File: src/rtl/serializer_pkg.sv
// Shared types and constants for the serializer.
package serializer_pkg;

   typedef enum logic {
      IDLE = 1'b0,
      SEND = 1'b1
   } state_t;

   localparam int SER_MIN_LEN = 3;

endpackage

File: src/rtl/serializer.sv
// Parallel-to-serial converter, MSB first, with per-bit valid.
// Optional gapless word chaining via SERIALIZER_BACK_TO_BACK_EN.
module serializer
   import serializer_pkg::*;
#(
   parameter int DATA_BUS_WIDTH = 16,
   parameter int MOD_WIDTH      = $clog2(DATA_BUS_WIDTH)
) (
   input  logic                      clk_i,
   input  logic                      arst_n_i,
   input  logic [DATA_BUS_WIDTH-1:0] data_i,
   input  logic [MOD_WIDTH-1:0]      data_mod_i,
   input  logic                      data_val_i,
   output logic                      ready_o,
   output logic                      ser_data_o,
   output logic                      ser_data_val_o,
   output logic                      busy_o
);

   localparam logic [MOD_WIDTH:0] FULL_LEN = (MOD_WIDTH + 1)'(DATA_BUS_WIDTH);
   localparam logic [MOD_WIDTH:0] MIN_LEN  = (MOD_WIDTH + 1)'(SER_MIN_LEN);
   localparam logic [MOD_WIDTH:0] ONE      = (MOD_WIDTH + 1)'(1);

   state_t                    r_state;
   state_t                    w_nextState;
   logic [DATA_BUS_WIDTH-1:0] r_shift;
   logic [MOD_WIDTH:0]        r_cnt;
   logic [MOD_WIDTH:0]        w_len;
   logic                      w_lenOk;
   logic                      w_accept;
   logic                      w_sending;
   logic                      w_lastBit;
   logic                      w_load;

   assign w_len     = (data_mod_i == '0) ? FULL_LEN : {1'b0, data_mod_i};
   assign w_lenOk   = (w_len >= MIN_LEN);
   assign w_sending = (r_state == SEND);
   assign w_lastBit = w_sending && (r_cnt == '0);
   assign w_accept  = data_val_i && ready_o;

`ifdef SERIALIZER_BACK_TO_BACK_EN
   assign ready_o = !w_sending || w_lastBit;
`else
   assign ready_o = !w_sending;
`endif

   // State is a flop, so busy/valid carry no combinational path from inputs.
   assign busy_o         = w_sending;
   assign ser_data_val_o = w_sending;
   assign ser_data_o     = r_shift[DATA_BUS_WIDTH-1] & w_sending;

   always_ff @(posedge clk_i or negedge arst_n_i) begin
      if (!arst_n_i) begin
         r_state <= IDLE;
      end else begin
         r_state <= w_nextState;
      end
   end

   // Short words (len < 3) are consumed by the accept but never loaded.
   always_comb begin
      w_nextState = r_state;
      w_load      = 1'b0;
      unique case (r_state)
         IDLE: begin
            if (w_accept && w_lenOk) begin
               w_nextState = SEND;
               w_load      = 1'b1;
            end
         end
         SEND: begin
            if (w_lastBit) begin
               if (w_accept && w_lenOk) begin
                  w_load = 1'b1;
               end else begin
                  w_nextState = IDLE;
               end
            end
         end
         default: begin
            w_nextState = IDLE;
         end
      endcase
   end

   always_ff @(posedge clk_i or negedge arst_n_i) begin
      if (!arst_n_i) begin
         r_shift <= '0;
      end else if (w_load) begin
         r_shift <= data_i;
      end else if (w_sending) begin
         r_shift <= {r_shift[DATA_BUS_WIDTH-2:0], 1'b0};
      end
   end

   // Counter holds bits remaining after the current one; one extra bit fits len = width.
   always_ff @(posedge clk_i or negedge arst_n_i) begin
      if (!arst_n_i) begin
         r_cnt <= '0;
      end else if (w_load) begin
         r_cnt <= w_len - ONE;
      end else if (w_sending && (r_cnt != '0)) begin
         r_cnt <= r_cnt - ONE;
      end
   end

endmodule

File: config.mk
export PLATFORM = asap7
export DESIGN_NAME = serializer
export DESIGN_NICKNAME = d
export VERILOG_FILES = /design/src/rtl/serializer_pkg.sv /design/src/rtl/serializer.sv
export SDC_FILE = /design/constraint.sdc
export NUM_CORES = 1
export LEC_CHECK = 0
export BUFFER_PORTS_ARGS = -buffer_cell BUFx4_ASAP7_75t_R
export CAP_MARGIN = 20
export CORE_MARGIN = 1
export CORE_UTILIZATION = 46
export CORNER = BC
export CTS_BUF_LIST = BUFx16f_ASAP7_75t_R
export DETAILED_ROUTE_END_ITERATION = 6
export GPL_ROUTABILITY_DRIVEN = 1
export MAX_ROUTING_LAYER = M5
export PLACE_DENSITY = 0.73
export SYNTH_ARGS = -nofsm -noshare
export SYNTH_HDL_FRONTEND = slang
export SYNTH_SLANG_ARGS = --single-unit
File: constraint.sdc
# times in ps, capacitances in fF
create_clock -name clk_i -period 380 [get_ports clk_i]
set_input_delay 76 -clock clk_i [delete_from_list [all_inputs] [get_ports clk_i]]
set_output_delay 76 -clock clk_i [all_outputs]
set_load 3 [all_outputs]
==> results of run 1 <==
==> cell families after synthesis <==
group                     Yosys count  share of synthesized area (%)
buffers and inverters              30                           9.90
other                               1                          0.241
AOI/OAI and AO/OA                  43                           28.5
and+or+nand+nor                    24                           12.5
xor gates and xnor gates            3                           2.90
DFF                                22                           46.0
==> state kept, by name, indices dropped and copies added (netlist names) <==
signal and flops:
busy_o 1, r_cnt 5, r_shift 16
==> per-layer routing <==
layer,share of wire [%],vias to the layer above,wire (um)
M4,6.3,18,22
M3,50,71,176
M7,0,-,0
M6,0,0,0
M2,38,742,133
M1,-,490,-
M5,5.4,0,19
==> worst min path at each step <==
| stage | endpoint | depth (start not counted) |
|---|---|---|
| 3_5_place_dp | r_shift[6] | 2 |
| 2_1_floorplan | r_shift[2] | 2 |
| 6_report | r_shift[2] | 2 |
| 5_1_grt | r_shift[5] | 2 |
| 3_3_place_gp | r_shift[7] | 2 |
| 4_1_cts | r_shift[6] | 2 |
==> critical path, cell delays in order (launching register included) <==
cell and delay, ps:
DFFASRHQNx1 86, INVx1 60, BUFx4 40
==> per-stage QoR <==
stage,total power [uW],instances
floorplan,373,144
global placement,401,206
detailed placement,406,206
CTS,513,210
global route,528,210
finish,514,210
==> cell usage in the layout, fill, tap and decap left out, types with 3 or more instances in the layout <==
master | Yosys | final
DFFASRHQNx1 | 22 | 22
NAND2x1 | 3 | 3
INVx1 | 22 | 22
TIEHIx1 | 1 | 22
BUFx16f | 0 | 3
AO221x1 | 6 | 6
AO22x1 | 8 | 8
NOR2x1 | 4 | 4
AO21x1 | 15 | 15
AND3x1 | 10 | 10
BUFx4 | 0 | 26
==> report_power, final <==
part           internal, uW  switching [uW]
Clock                  72.9            33.5
Combinational           115             108
Sequential              148            36.8
==> cells in the mapped netlist, types with 3 or more instances <==
master and count:
AO21x1 15, AO22x1 8, NOR2x1 4, AND3x1 10, NAND2x1 3, DFFASRHQNx1 22, BUFx2 3, INVx1 22
AO221x1 6
==> cell type report <==
type	instances	area (um^2)	area share [%]
sequential	22	8.34	36.0
multi-input combinational	70	7.95	34.3
timing repair buffer	26	2.65	11.5
tap	44	1.28	5.54
clock buffer	3	0.962	4.15
inverter	22	0.962	4.15
tie	22	0.962	4.15
clock inverter	1	0.0583	0.252
==> impl_metrics.csv, run 1 <==
group,metric,value,unit
synthesis,synth_top_flop_cell,"DFFASRHQNx1",
setup_path,cp.required,304,ps
placement,dpl-instance-area,22.1,um^2
outcome,outcome,"finished, final reports clean",
timing,skew,1.40,ps
global_routing,grt_max_degree,23,
global_routing,grt_pass1_wl,574,um
synthesis,async_reset_ff_share,100,%
detailed_routing,drc,0,
setup_path,cp.arrival,226,ps
floorplanning,io_pins,27,
global_routing,grt_busiest_layer,"M2",
placement,gp_congestion,0.525,
global_routing,grt_pass1_vias,1256,
job,cap_violations,0,
timing,holdWs,46.3,ps
setup_path,r2r_end,"r_shift[7]",
setup_path,r2r_slack,128,ps
final_layout,antenna_cells,0,
setup_path,cp-end-kind,"output port",
timing,setup-violations-final,0,
global_routing,use_m4,1.54,%
timing,max_slew_margin,62.9,%
timing,tns,0,ps
synthesis,synth_warnings,1,
power_and_ir_drop,p_leak,0.0105,uW
synthesis,yosys_register_bits,22,
timing,tightest_slew,119,ps
placement,place_hpwl,261,um
clock_tree,postCtsSetupBuffers,0,
detailed_routing,drtAntennaViolNets,0,
synthesis,syn_inst,123,
setup_path,crit_path_end,"ser_data_val_o",
min_path,min-delay-start,"r_shift[1]",
final_layout,fill_cells,205,
synthesis,ys_top_cells_by_area,"DFFASRHQNx1, AO21x1, AO22x1",
global_routing,grtUsagem2,14.3,%
timing,hold_viol,0,
clock_tree,postCtsResizedCells,0,
floorplanning,initial_core_util,49.1,%
detailed_routing,num_vias,1321,
detailed_routing,post_drt_via_cell_ratio,6.29,
global_routing,gr-usage-m3,13.8,%
timing,worst_slack,78.3,ps
power_and_ir_drop,power.density,22200,nW/um^2
final_layout,finalInstanceArea,23.2,um^2
floorplanning,die_area,68.5,um^2
timing,drv_slew,0,
detailed_routing,routed_wl,351,um
floorplanning,die_x,8.28,um
synthesis,yosysSeqAreaShare,46.0,%
clock_tree,path_clk_slew,8,ps
clock_tree,cts_made_buffers,3,
detailed_routing,drt_first_pass_iters,3,
clock_tree,clk_path_buf_depth,2,
synthesis,netlist_area,18.1,um^2
final_layout,layout.nets,190,
setup_path,crit_start,"busy_o",
clock_tree,clock_latency,28,ps
placement,io_buffers,26,
floorplanning,die_h,8.28,um
setup_path,cp_max_fo,20,
timing,fin_crit_sh,79.4,%
floorplanning,placementRows,22,
power_and_ir_drop,vdd_drop_max,6.29,mV
clock_tree,cts_sinks,22,
setup_path,reg2reg_depth,5,
clock_tree,htree_levels,1,
synthesis,postSynthAreaPerCell,0.147,um^2
clock_tree,cts_tree,"done",
min_path,hp-class,"flip-flop to flip-flop",
final_layout,syn_to_final_growth,27.8,%
floorplanning,core,36.9,um^2
clock_tree,root_buffer,"BUFx16f",
setup_path,critPathLaunchType,"flip-flop",
timing,fmax,3310,MHz
timing,rsz0062_at_grt,"false",
placement,dp_worst_setup_slack,116,ps
synthesis,synth_top_area_share,46.0,%
global_routing,gr-total-overflow,0,
detailed_routing,wl_per_cell,1.67,um
global_routing,grt_use_total,8.77,%
synthesis,ys_types,29,
clock_tree,cts_hold_buf,0,
timing,fin_crit,302,ps
setup_path,critPathKind,"flip-flop to output port",
setup_path,r2r_start,"busy_o",
detailed_routing,drt_iter0_drc,69,
synthesis,yosys.area.top_type,"DFFASRHQNx1",
final_layout,fin_util,62.8,%
final_layout,drive_gt1_share,23.5,%
(Power assumes the default switching activity.)
==> run 2, diff against run 1 <==
--- a/config.mk
+++ b/config.mk
@@ -5,6 +5,7 @@
 export SDC_FILE = /design/constraint.sdc
 export NUM_CORES = 1
 export LEC_CHECK = 0
+export ABC_AREA = 1
 export BUFFER_PORTS_ARGS = -buffer_cell BUFx4_ASAP7_75t_R
 export CAP_MARGIN = 20
 export CORE_MARGIN = 1
@@ -14,7 +15,7 @@
 export DETAILED_ROUTE_END_ITERATION = 6
 export GPL_ROUTABILITY_DRIVEN = 1
 export MAX_ROUTING_LAYER = M5
-export PLACE_DENSITY = 0.73
+export PLACE_DENSITY = 0.76
 export SYNTH_ARGS = -nofsm -noshare
 export SYNTH_HDL_FRONTEND = slang
 export SYNTH_SLANG_ARGS = --single-unit
==> constraint.sdc (replaced) <==
# times in ps, capacitances in fF
create_clock -name clk_i -period 252 [get_ports clk_i]
set_input_delay 50.4 -clock clk_i [delete_from_list [all_inputs] [get_ports clk_i]]
set_output_delay 50.4 -clock clk_i [all_outputs]
set_load 3 [all_outputs]
==> run 2 against run 1 <==
Utilization fell by 1.3 points. Cell area grew 3.3%. Non-clock buffer count is 1 higher. Sequential share of layout area fell by 1.1 points. Setup slack lost 37 ps. Global-route usage is 0.18 points higher. Critical endpoint unchanged. Largest cell class unchanged. Largest power group unchanged.
==> impl_metrics.csv, run 2 <==
group,metric,value,unit
floorplanning,die_area,69.0,um^2
power_and_ir_drop,power.internal,525,uW
synthesis,syn_inst,128,
setup_path,max_stage_delay,44,ps
detailed_routing,drtAntennaViolNets,0,
timing,drv_slew,0,
synthesis,synth_compound_area_share,25.0,%
power_and_ir_drop,clockPowerShare,19.0,%
setup_path,r2r_end,"r_cnt[1]",
placement,place_hpwl,264,um
clock_tree,postCtsResizedCells,0,
synthesis,synthXorXnorAreaFrac,2.71,%
clock_tree,root_buffer,"BUFx16f",
clock_tree,cts_hold_buf,0,
floorplanning,io_pins,27,
synthesis,postSynthAreaPerCell,0.143,um^2
setup_path,cp_max_fo,20,
timing,tns,0,ps
synthesis,ys_top_cells_by_count,"INVx1, DFFASRHQNx1, NOR2x1",
synthesis,netlist_area,18.3,um^2
setup_path,cp_cell_sequence,"BUFx3, INVx1, BUFx4",
synthesis,yosysSeqAreaShare,45.6,%
setup_path,cp_num_buf_inv,3,
detailed_routing,drt_iter0_drc,29,
placement,gp_congestion,0.520,
setup_path,critical_path.top_delay_family,"buffers and inverters",
timing,hold_viol,0,
synthesis,synth_comb_area_leader,"compound AO/OA/AOI/OAI gates",
detailed_routing,m3_length,176,um
floorplanning,core,38.9,um^2
timing,fin_crit_sh,83.6,%
synthesis,ys_top_cells_by_area,"DFFASRHQNx1, NOR2x1, AO221x1",
setup_path,cp.arrival,160,ps
detailed_routing,post_drt_via_cell_ratio,5.85,
synthesis,ys_types,29,
timing,fin_crit,211,ps
detailed_routing,drt_first_pass_iters,4,
detailed_routing,wl_per_cell,1.60,um
power_and_ir_drop,p_leak,0.0105,uW
setup_path,crit_cells,3,
detailed_routing,drc,0,
final_layout,drive_gt1_share,26.9,%
setup_path,cp.required,202,ps
global_routing,gr-total-overflow,0,
clock_tree,htree_levels,1,
floorplanning,die_x,8.30,um
setup_path,reg2reg_depth,7,
clock_tree,cts_tree,"done",
timing,setup-violations-final,0,
synthesis,synth_top_area_share,45.6,%
power_and_ir_drop,power.density,35400,nW/um^2
detailed_routing,wl_m2,129,um
outcome,outcome,"finished, final reports clean",
global_routing,grt_use_total,8.95,%
final_layout,syn_to_final_growth,30.9,%
job,cap_violations,0,
setup_path,critPathLaunchType,"flip-flop",
setup_path,cpMaxStageDelayCell,"DFFASRHQNx1",
setup_path,cp-end-kind,"output port",
placement,dp_worst_setup_slack,17.0,ps
clock_tree,postCtsSetupBuffers,0,
detailed_routing,routed_wl,353,um
synthesis,synth_most_common_cell,"INVx1",
synthesis,synth_top_flop_cell,"DFFASRHQNx1",
clock_tree,path_clk_slew,9,ps
power_and_ir_drop,switching_power,322,uW
setup_path,critPathKind,"flip-flop to output port",
synthesis,yosys_register_bits,22,
power_and_ir_drop,vdd_drop_max,9.69,mV
power_and_ir_drop,seq_power_share,31.9,%
timing,fmax,4750,MHz
setup_path,crit_start,"busy_o",
final_layout,layout.nets,199,
global_routing,grt_max_degree,23,
final_layout,fin_util,61.5,%
global_routing,grt_pass1_vias,1277,
placement,io_buffers,26,
floorplanning,initial_core_util,47.0,%
power_and_ir_drop,p_comb_share,49.0,%
final_layout,top_register,"r_shift",
timing,worst_slack,41.3,ps
power_and_ir_drop,swShare,38.0,%
timing,skew,1.58,ps
timing,holdWs,27.5,ps
timing,max_slew_margin,73.9,%
synthesis,synth_simple_gate_area_share,16.7,%
floorplanning,die_h,8.30,um
setup_path,crit_path_end,"ser_data_val_o",
final_layout,largest_reg_flops,16,
timing,tightest_slew,83.4,ps
detailed_routing,num_vias,1293,
floorplanning,placementRows,23,
synthesis,synth_warnings,1,
timing,rsz0062_at_grt,"false",
final_layout,antenna_cells,0,
global_routing,grt_pass1_wl,584,um
synthesis,yosys.area.top_type,"DFFASRHQNx1",
detailed_routing,dr_wl_m4,28,um
setup_path,r2r_start,"busy_o",
synthesis,synth-adder-area-share,0,%
min_path,hp-class,"input port to asynchronous set/reset pin",
clock_tree,clk_path_buf_depth,2,
clock_tree,clock_latency,29,ps
clock_tree,cts_made_buffers,3,
final_layout,layout_common_cells,"INVx1, BUFx4, DFFASRHQNx1, TIEHIx1, NOR2x1",
clock_tree,cts_sinks,22,
synthesis,async_reset_ff_share,100,%
setup_path,r2r_slack,42,ps
-- run 2: changes by cell type in the layout (fill, tap and decap cells not counted), sizes merged, moves of 5 or more --
cell,delta
NOR2,+16
INV,+7
AO21,-10
AO22,-7
AND3,-9
OAI21,+5
AO221,+8
-- run 2: area by class of cell --
| class | instances | area, um^2 |
|---|---|---|
| repair buffers | 27 | 2.74 |
| fillers | 209 | 15.0 |
| clock inverters | 1 | 0.0583 |
| inverters | 29 | 1.40 |
| well taps | 46 | 1.34 |
| flip-flops and latches | 22 | 8.34 |
| tie cells | 22 | 0.962 |
| clock buffers | 3 | 0.962 |
| multi-input cells | 71 | 8.12 |
-- run 2: cells by family after synthesis --
logic type             Yosys count
flip-flops                      22
AO/OA/AOI/OAI                   35
buffers and inverters           34
AND/OR/NAND/NOR                 33
XOR/XNOR                         3
other                            1
-- run 2: worst min-delay path by stage --
stage                              to  slack (ps)  depth (start not counted)
after floorplan                busy_o          33                          0
after global placement     r_shift[0]          48                          2
after detailed placement   r_shift[7]          49                          2
after CTS                 r_shift[11]          29                          1
after global routing      r_shift[11]          30                          1
final                     r_shift[11]          27                          1
-- run 2: metrics by stage --
step                      instances  instance area, um^2  total power, uW
after global placement          217                 22.9              680
after detailed placement        217                 22.9              687
after global routing            221                 23.9              875
after CTS                       221                 23.9              849
after floorplan                 149                 19.2              622
final                           221                 23.9              847
-- run 2: power by group through the flow --
| stage | Clock [uW] | Sequential [uW] | Combinational [uW] |
|---|---|---|---|
| finish | 161 | 271 | 415 |
| global route | 166 | 274 | 436 |
| global placement | 0 | 272 | 408 |
| floorplan | 0 | 271 | 352 |
| detailed placement | 0 | 272 | 414 |
| CTS | 162 | 271 | 416 |
-- run 2: metal layers --
| layer | vias to the layer above | global-route usage [%] | share of wire, % |
|---|---|---|---|
| M7 | - | - | 0 |
| M6 | 0 | - | 0 |
| M5 | 0 | 3.14 | 5.4 |
| M4 | 20 | 1.59 | 7.9 |
| M3 | 87 | 13.7 | 50 |
| M2 | 695 | 15.1 | 37 |
| M1 | 491 | - | - |
